<file path="config.mk">
export PLATFORM = ihp-sg13g2
export DESIGN_NAME = ram_mar_unit_flat
export DESIGN_NICKNAME = d
export VERILOG_FILES = /design/src/rtl/cpu_pkg.sv /design/src/rtl/ram_mar_unit_if.sv /design/src/rtl/ram_mar_unit_prog_loader.sv /design/src/rtl/ram_mar_unit.sv /design/src/flat_wrapper.sv
export SDC_FILE = /design/constraint.sdc
export NUM_CORES = 1
export LEC_CHECK = 0
export ABC_CLOCK_PERIOD_IN_PS = 3600
export BUFFER_PORTS_ARGS = -buffer_cell sg13g2_buf_4
export CAP_MARGIN = 15
export CORE_ASPECT_RATIO = 1.25
export CORE_MARGIN = 30
export CORE_UTILIZATION = 51
export CTS_CLUSTER_DIAMETER = 120
export DETAILED_ROUTE_END_ITERATION = 8
export PLACE_DENSITY = 0.7
export SLEW_MARGIN = 15
export SYNTH_ARGS = -nofsm -noshare
export SYNTH_HDL_FRONTEND = slang
export SYNTH_HIERARCHICAL = 1
export SYNTH_SLANG_ARGS = --single-unit
</file>
<file path="constraint.sdc">
create_clock -name clk -period 3.6 [get_ports clk]
set_input_delay 0.36 -clock clk [delete_from_list [all_inputs] [get_ports clk]]
set_output_delay 0.36 -clock clk [all_outputs]
set_load 0.1 [all_outputs]
</file>
<file path="src/rtl/cpu_pkg.sv">
// Shared constants, loader state encoding and control-word strobe positions
// for the 8-bit CPU datapath blocks.
package cpu_pkg;

  localparam int DATA_W = 8;
  localparam int ADDR_W = 4;
  localparam int DEPTH  = 1 << ADDR_W;

  typedef enum logic [1:0] {
    LD_IDLE = 2'd0,
    LD_LOAD = 2'd1,
    LD_DONE = 2'd2
  } ld_state_t;

  // Strobe positions within the control word issued by the control block
  localparam int CW_MAR_LOAD = 0;
  localparam int CW_RAM_WE   = 1;
  localparam int CW_RAM_OE   = 2;
  localparam int CW_W        = 3;

endpackage

</file>
<file path="src/rtl/ram_mar_unit_if.sv">
// Bus, CPU strobe and program-loader signals of the RAM/MAR responder.
// The master side (CPU/loader pins) drives strobes and data; the slave side answers.
interface ram_mar_unit_if;
  import cpu_pkg::*;

  logic [DATA_W-1:0] bus_in;
  logic [DATA_W-1:0] bus_out;
  logic              bus_oe;
  logic              load_mar;
  logic              ram_we;
  logic              ram_oe;
  logic              prog_en;
  logic [DATA_W-1:0] prog_data;
  logic              prog_valid;
  logic              prog_ready;
  logic              prog_done;
  logic [ADDR_W:0]   prog_ptr;
  logic              proto_err;

  modport master (
    output bus_in, load_mar, ram_we, ram_oe, prog_en, prog_data, prog_valid,
    input  bus_out, bus_oe, prog_ready, prog_done, prog_ptr, proto_err
  );

  modport slave (
    input  bus_in, load_mar, ram_we, ram_oe, prog_en, prog_data, prog_valid,
    output bus_out, bus_oe, prog_ready, prog_done, prog_ptr, proto_err
  );

endinterface

</file>
<file path="src/rtl/ram_mar_unit_prog_loader.sv">
// Program loader: fills RAM bytes 0..DEPTH-1 from a valid/ready stream, one byte per
// accepted cycle; ready only while loading, stalls on valid=0, stops in DONE.
module prog_loader
  import cpu_pkg::*;
(
  input  logic              clk,
  input  logic              rst_n,
  input  logic              prog_en,
  input  logic              prog_valid,
  input  logic [DATA_W-1:0] prog_data,
  output logic              prog_ready,
  output logic              prog_done,
  output logic [ADDR_W:0]   prog_ptr,
  output logic              wr_en,
  output logic [ADDR_W-1:0] wr_addr,
  output logic [DATA_W-1:0] wr_data
);

  localparam logic [ADDR_W:0] PTR_LAST = (ADDR_W+1)'(DEPTH - 1);
  localparam logic [ADDR_W:0] PTR_ONE  = (ADDR_W+1)'(1);

  ld_state_t       state, state_nxt;
  logic [ADDR_W:0] ptr_nxt;

  always_ff @(posedge clk or negedge rst_n) begin
    if (!rst_n) begin
      state    <= LD_IDLE;
      prog_ptr <= '0;
    end else begin
      state    <= state_nxt;
      prog_ptr <= ptr_nxt;
    end
  end

  always_comb begin
    state_nxt  = state;
    ptr_nxt    = prog_ptr;
    prog_ready = 1'b0;
    prog_done  = 1'b0;
    wr_en      = 1'b0;
    case (state)
      LD_IDLE: begin
        if (prog_en) begin
          state_nxt = LD_LOAD;
          ptr_nxt   = '0;
        end
      end
      LD_LOAD: begin
        // Dropping prog_en aborts before any further byte is taken
        prog_ready = prog_en;
        if (!prog_en) begin
          state_nxt = LD_IDLE;
        end else if (prog_valid) begin
          wr_en   = 1'b1;
          ptr_nxt = prog_ptr + PTR_ONE;
          if (prog_ptr == PTR_LAST) state_nxt = LD_DONE;
        end
      end
      LD_DONE: begin
        prog_done = 1'b1;
        if (!prog_en) state_nxt = LD_IDLE;
      end
      default: state_nxt = LD_IDLE;
    endcase
  end

  assign wr_addr = prog_ptr[ADDR_W-1:0];
  assign wr_data = prog_data;

endmodule

</file>
<file path="src/rtl/ram_mar_unit.sv">
// MAR + 16x8 RAM bus responder: zero-latency read onto the bus, writes and MAR
// loads at the clock edge; CPU strobes are masked while the program loader owns RAM.
module ram_mar_unit
  import cpu_pkg::*;
(
  input  logic           clk,
  input  logic           rst_n,
  ram_mar_unit_if.slave  bus
);

  logic [CW_W-1:0]   ctrl;
  logic [ADDR_W-1:0] mar;
  logic [DATA_W-1:0] mem [DEPTH];
  logic              proto_err_q;
  logic              ld_we;
  logic [ADDR_W-1:0] ld_addr;
  logic [DATA_W-1:0] ld_data;

  assign ctrl[CW_MAR_LOAD] = bus.load_mar & ~bus.prog_en;
  assign ctrl[CW_RAM_WE]   = bus.ram_we   & ~bus.prog_en;
  assign ctrl[CW_RAM_OE]   = bus.ram_oe   & ~bus.prog_en;

  prog_loader u_loader (
    .clk        (clk),
    .rst_n      (rst_n),
    .prog_en    (bus.prog_en),
    .prog_valid (bus.prog_valid),
    .prog_data  (bus.prog_data),
    .prog_ready (bus.prog_ready),
    .prog_done  (bus.prog_done),
    .prog_ptr   (bus.prog_ptr),
    .wr_en      (ld_we),
    .wr_addr    (ld_addr),
    .wr_data    (ld_data)
  );

  // Loader and CPU writes are mutually exclusive through prog_en; the write
  // address is the MAR value before any same-edge MAR load.
  always_ff @(posedge clk or negedge rst_n) begin
    if (!rst_n) begin
      mar         <= '0;
      proto_err_q <= 1'b0;
      for (int i = 0; i < DEPTH; i++) mem[i] <= '0;
    end else begin
      if (ld_we)
        mem[ld_addr] <= ld_data;
      else if (ctrl[CW_RAM_WE])
        mem[mar] <= bus.bus_in;
      if (ctrl[CW_MAR_LOAD])
        mar <= bus.bus_in[ADDR_W-1:0];
      if (ctrl[CW_RAM_WE] && ctrl[CW_RAM_OE])
        proto_err_q <= 1'b1;
    end
  end

  assign bus.bus_oe    = ctrl[CW_RAM_OE];
  assign bus.bus_out   = ctrl[CW_RAM_OE] ? mem[mar] : '0;
  assign bus.proto_err = proto_err_q;

endmodule

</file>
<file path="src/flat_wrapper.sv">
// flat-port wrapper written by rule: the top's interface ports become plain ports
module ram_mar_unit_flat import cpu_pkg::*;
  (clk, rst_n, bus_bus_in, bus_load_mar, bus_ram_we, bus_ram_oe, bus_prog_en, bus_prog_data, bus_prog_valid, bus_bus_out, bus_bus_oe, bus_prog_ready, bus_prog_done, bus_prog_ptr, bus_proto_err);
  ram_mar_unit_if bus_i ();
  input  logic clk;
  input  logic rst_n;
  input wire logic [$bits(bus_i.bus_in)-1:0] bus_bus_in;
  input wire logic [$bits(bus_i.load_mar)-1:0] bus_load_mar;
  input wire logic [$bits(bus_i.ram_we)-1:0] bus_ram_we;
  input wire logic [$bits(bus_i.ram_oe)-1:0] bus_ram_oe;
  input wire logic [$bits(bus_i.prog_en)-1:0] bus_prog_en;
  input wire logic [$bits(bus_i.prog_data)-1:0] bus_prog_data;
  input wire logic [$bits(bus_i.prog_valid)-1:0] bus_prog_valid;
  output wire logic [$bits(bus_i.bus_out)-1:0] bus_bus_out;
  output wire logic [$bits(bus_i.bus_oe)-1:0] bus_bus_oe;
  output wire logic [$bits(bus_i.prog_ready)-1:0] bus_prog_ready;
  output wire logic [$bits(bus_i.prog_done)-1:0] bus_prog_done;
  output wire logic [$bits(bus_i.prog_ptr)-1:0] bus_prog_ptr;
  output wire logic [$bits(bus_i.proto_err)-1:0] bus_proto_err;
  assign bus_i.bus_in = bus_bus_in;
  assign bus_i.load_mar = bus_load_mar;
  assign bus_i.ram_we = bus_ram_we;
  assign bus_i.ram_oe = bus_ram_oe;
  assign bus_i.prog_en = bus_prog_en;
  assign bus_i.prog_data = bus_prog_data;
  assign bus_i.prog_valid = bus_prog_valid;
  assign bus_bus_out = bus_i.bus_out;
  assign bus_bus_oe = bus_i.bus_oe;
  assign bus_prog_ready = bus_i.prog_ready;
  assign bus_prog_done = bus_i.prog_done;
  assign bus_prog_ptr = bus_i.prog_ptr;
  assign bus_proto_err = bus_i.proto_err;
  ram_mar_unit u_core (.clk(clk), .rst_n(rst_n), .bus(bus_i));
endmodule
</file>
==> flow_metrics.py <==
metrics = {
    "status": {
        "run_status": "finished with violations",
        "failed_checks": "fanout limit",
    },
    "cells_and_area": {
        "finish.net_count": 990,
        "final_layout_size_suffix_gt1_frac": 0.0952,
        "final_cell_area_um2": 17600,
        "layout.filler_cells": 1509,
        "multi_input_comb_area_um2": 7670,
        "sequential_cell_area_um2": 6860,
        "layout-area-overhead-vs-synth_pct": 12.5,
        "antenna_cells_inserted": 0,
    },
    "worst_setup_path": {
        "timing.critical_path.slowest_cell_delay_ns": 0.32,
        "worstSetupEndpointType": "output port",
        "critical-path-slowest-cell": "sg13g2_buf_1",
        "timing_worst_setup_path_type": "flip-flop to output port",
        "cpMostUsedCell": "sg13g2_buf_1",
        "critical_path_arrival_ns": 2.14,
        "critical_path.cell_chain": "buf_1, buf_1, buf_1, nand2b_1, nor2_1, or4_1, o21ai_1, buf_4",
        "startpoint_kind_of_the_worst_setup_timing_path": "flip-flop",
        "critical_path_peak_fanout": 8,
        "worstPathRequired_ns": 3.24,
    },
    "global_routing": {
        "global_route.overflow_total": 0,
        "largest_net_degree_at_the_start_of_global_routing": 17,
        "grt.total_usage": 0.0880,
        "antenna_found_initial": 0,
        "grt_pass1_vias": 7451,
        "wire_length_of_the_first_global_routing_pass_mm": 55.6,
    },
    "power": {
        "power.internal_mw": 3.84,
        "clkPwrFrac": 0.394,
        "power_dens_cells_nw_per_um2": 275,
        "total_leakage_power_nw": 907,
        "power.share.switching": 0.204,
        "power_frac_seq": 0.473,
        "ir_worst_vdd_v": 0.00874,
        "share_comb_of_total_power": 0.133,
        "power.switching_uw": 984,
    },
    "floorplan": {
        "initial_cell_density_of_the_core": 0.519,
        "die_boundary_width_um": 217,
        "core_region_area_um2": 30100,
        "well_tap_count": 0,
        "dieHeight_um": 256,
        "die_area_um2": 55400,
        "core.rowCount": 51,
        "io-pin-count": 40,
    },
    "logic_synthesis": {
        "netlist.area_leader.share": 0.439,
        "synth.yosys.warnings": 5,
        "synthDistinctLibCells": 27,
        "synth_area_leaders": "sg13g2_dfrbpq_1 44%, sg13g2_mux2_1 17%, sg13g2_o21ai_1 8.1%",
        "ys_seq_elements": 140,
        "synthCells": 873,
        "syn-num-nets": 896,
        "portion_of_the_post_synthesis_area_used_by_sequential_elements": 0.439,
        "synth_ff_type": "sg13g2_dfrbpq_1",
        "synthesis.area_per_instance_um2": 17.9,
        "cell_area_after_synthesis_um2": 15600,
        "synth.largest_area_cell": "sg13g2_dfrbpq_1",
    },
    "placement": {
        "dpl.hpwl_mm": 28.0,
        "portBuffers": 39,
        "place_area_um2": 16000,
        "gp_congestion": 0.546,
    },
    "clock_tree": {
        "cts_tree": "done",
        "number_of_buffers_inserted_to_repair_setup_after_cts": 0,
        "htree_levels": 5,
        "insertion_delay_to_the_later_sink_of_the_worst_skew_pair_ns": 0.38,
        "cts.reportedPaths.clkPinSlew_ns": 0.02,
        "clock_sinks": 140,
        "numCtsBuffers": 49,
        "cts_resizes": 0,
        "cts_hold_buffers": 0,
        "cts_max_path_buffers": 3,
        "cts_root_buf": "sg13g2_buf_8",
    },
    "min_path": {
        "min-delay-path-class": "input pin to asynchronous set/reset pin",
    },
    "sta": {
        "finalCritPeriodShare": 0.695,
        "tns_ns": 0,
        "worstMarginPinSlew_ns": 0.707,
        "period_minus_slack_ns": 2.50,
        "worst_slew_margin_rel": 0.718,
        "timing_max_transition_violations_final": 0,
        "max_clock_freq_mhz": 400,
        "drv_fanout": 1,
        "hold_viol": 0,
        "grt_setup_unrepaired": "false",
        "setup-violations-final": 0,
        "worst_hold_margin_ns": 0.192,
        "clock-skew-final_ns": 0.0171,
    },
    "drt": {
        "drt_pre_antenna_iters": 5,
        "postRouteWirelength_mm": 37.1,
        "avgRoutedWirePerCell_um": 37.9,
        "routed-via-count": 7566,
        "detail_route.vias_per_cell": 7.74,
        "first_iter_violations": 640,
        "ant_nets": 0,
        "drc": 0,
    },
    "run": {
        "cap_viol_max_count": 0,
    },
}
[registers in the layout, summed over array words and instances (netlist names)]
signal                    flops
u_core/mar                    4
u_core/u_loader/state         2
u_core/bus.proto_err          1
u_core/u_loader/prog_ptr      5
u_core/mem                  128
[cell families after synthesis]
| family | after synthesis | share of synthesized area |
|---|---|---|
| and+or+nand+nor | 271 | 0.156 |
| muxes | 172 | 0.234 |
| AOI/OAI and AO/OA | 168 | 0.101 |
| DFF | 140 | 0.439 |
| buffers and inverters | 122 | 0.0697 |
[cell usage after synthesis, drive strengths merged (4+ instances only)]
cell type	number
buf	119
nand2b	10
dfrbpq	140
nor2	21
nand2	38
o21ai	140
or4	6
a22oi	13
a21o	7
nor3	4
a21oi	8
and2	29
nor2b	31
nand3	120
mux4	27
nand4	8
mux2	145
[layout make-up]
| cell class | count | share of cell area |
|---|---|---|
| clock buffer | 49 | 0.0856 |
| timing repair buffer | 162 | 0.0830 |
| sequential | 140 | 0.390 |
| inverter | 3 | 0.000929 |
| clock inverter | 12 | 0.00372 |
| multi-input combinational | 611 | 0.437 |
[power groups by stage]
stage | registers (mW) | clock network (mW) | logic, mW
6_report | 2.28 | 1.90 | 0.643
5_1_grt | 2.29 | 1.98 | 0.681
4_1_cts | 2.28 | 1.91 | 0.633
3_5_place_dp | 2.30 | 0 | 0.630
3_3_place_gp | 2.29 | 0 | 0.619
2_1_floorplan | 2.30 | 0 | 0.461
[critical path, delay by kind of cell, from the launching register on]
family                 cells  cell delay (ns)
buffers and inverters      4             0.96
and+or+nand+nor            3             0.50
DFF                        1             0.24
AOI/OAI and AO/OA          1             0.07
[path summary, 6_finish.rpt]
| path | startpoint | to | slack [ns] | cells past startpoint |
|---|---|---|---|---|
| max | u_core/mar[1] | bus_bus_out[1] | 1.10 | 8 |
| min | rst_n | u_core/mem[122] | 0.19 | 1 |
| max reg2reg | u_core/mar[3] | u_core/mem[113] | 1.46 | 7 |
| min reg2reg | u_core/bus.proto_err | u_core/bus.proto_err | 0.29 | 1 |
| max in group asynchronous | rst_n | u_core/mem[37] | 2.39 | 5 |
| min in group clk | bus_bus_in[0] | u_core/mar[0] | 0.19 | 2 |
[layer usage]
layer   share of wire  routed length, um  track usage
Metal3           0.43              16000        0.131
Metal2           0.49              18000        0.226
Metal4          0.081               2990      0.00614
Metal5         0.0021                 77            0
[metrics by stage]
step	total power, mW	instances	setup WS, ns	util
2_1_floorplan	2.76	873	1.01	-
3_3_place_gp	2.91	916	1.49	0.532
3_5_place_dp	2.93	916	1.45	0.532
4_1_cts	4.82	977	1.13	0.584
5_1_grt	4.95	977	0.975	0.584
6_report	4.83	977	1.10	0.584
[cells in the final DEF, fill, tap and decap left out]
cell type and count:
sg13g2_mux2_1 145, sg13g2_o21ai_1 140, sg13g2_dfrbpq_1 140, sg13g2_buf_1 123
sg13g2_nand3_1 120, sg13g2_buf_4 39, sg13g2_nand2_1 38, sg13g2_buf_8 33
sg13g2_nor2b_1 31, sg13g2_and2_1 29, sg13g2_mux4_1 27, sg13g2_nor2_1 18
sg13g2_buf_16 16, sg13g2_inv_1 15, sg13g2_a22oi_1 13, sg13g2_nand2b_1 10
sg13g2_a21oi_1 8, sg13g2_nand4_1 8, sg13g2_a21o_1 7, sg13g2_or4_1 6
sg13g2_nor2_2 3, sg13g2_nor3_1 3, sg13g2_nand3b_1 2, sg13g2_and4_1 1
sg13g2_nor4_2 1, sg13g2_nor3_2 1
(Power assumes the default switching activity.)
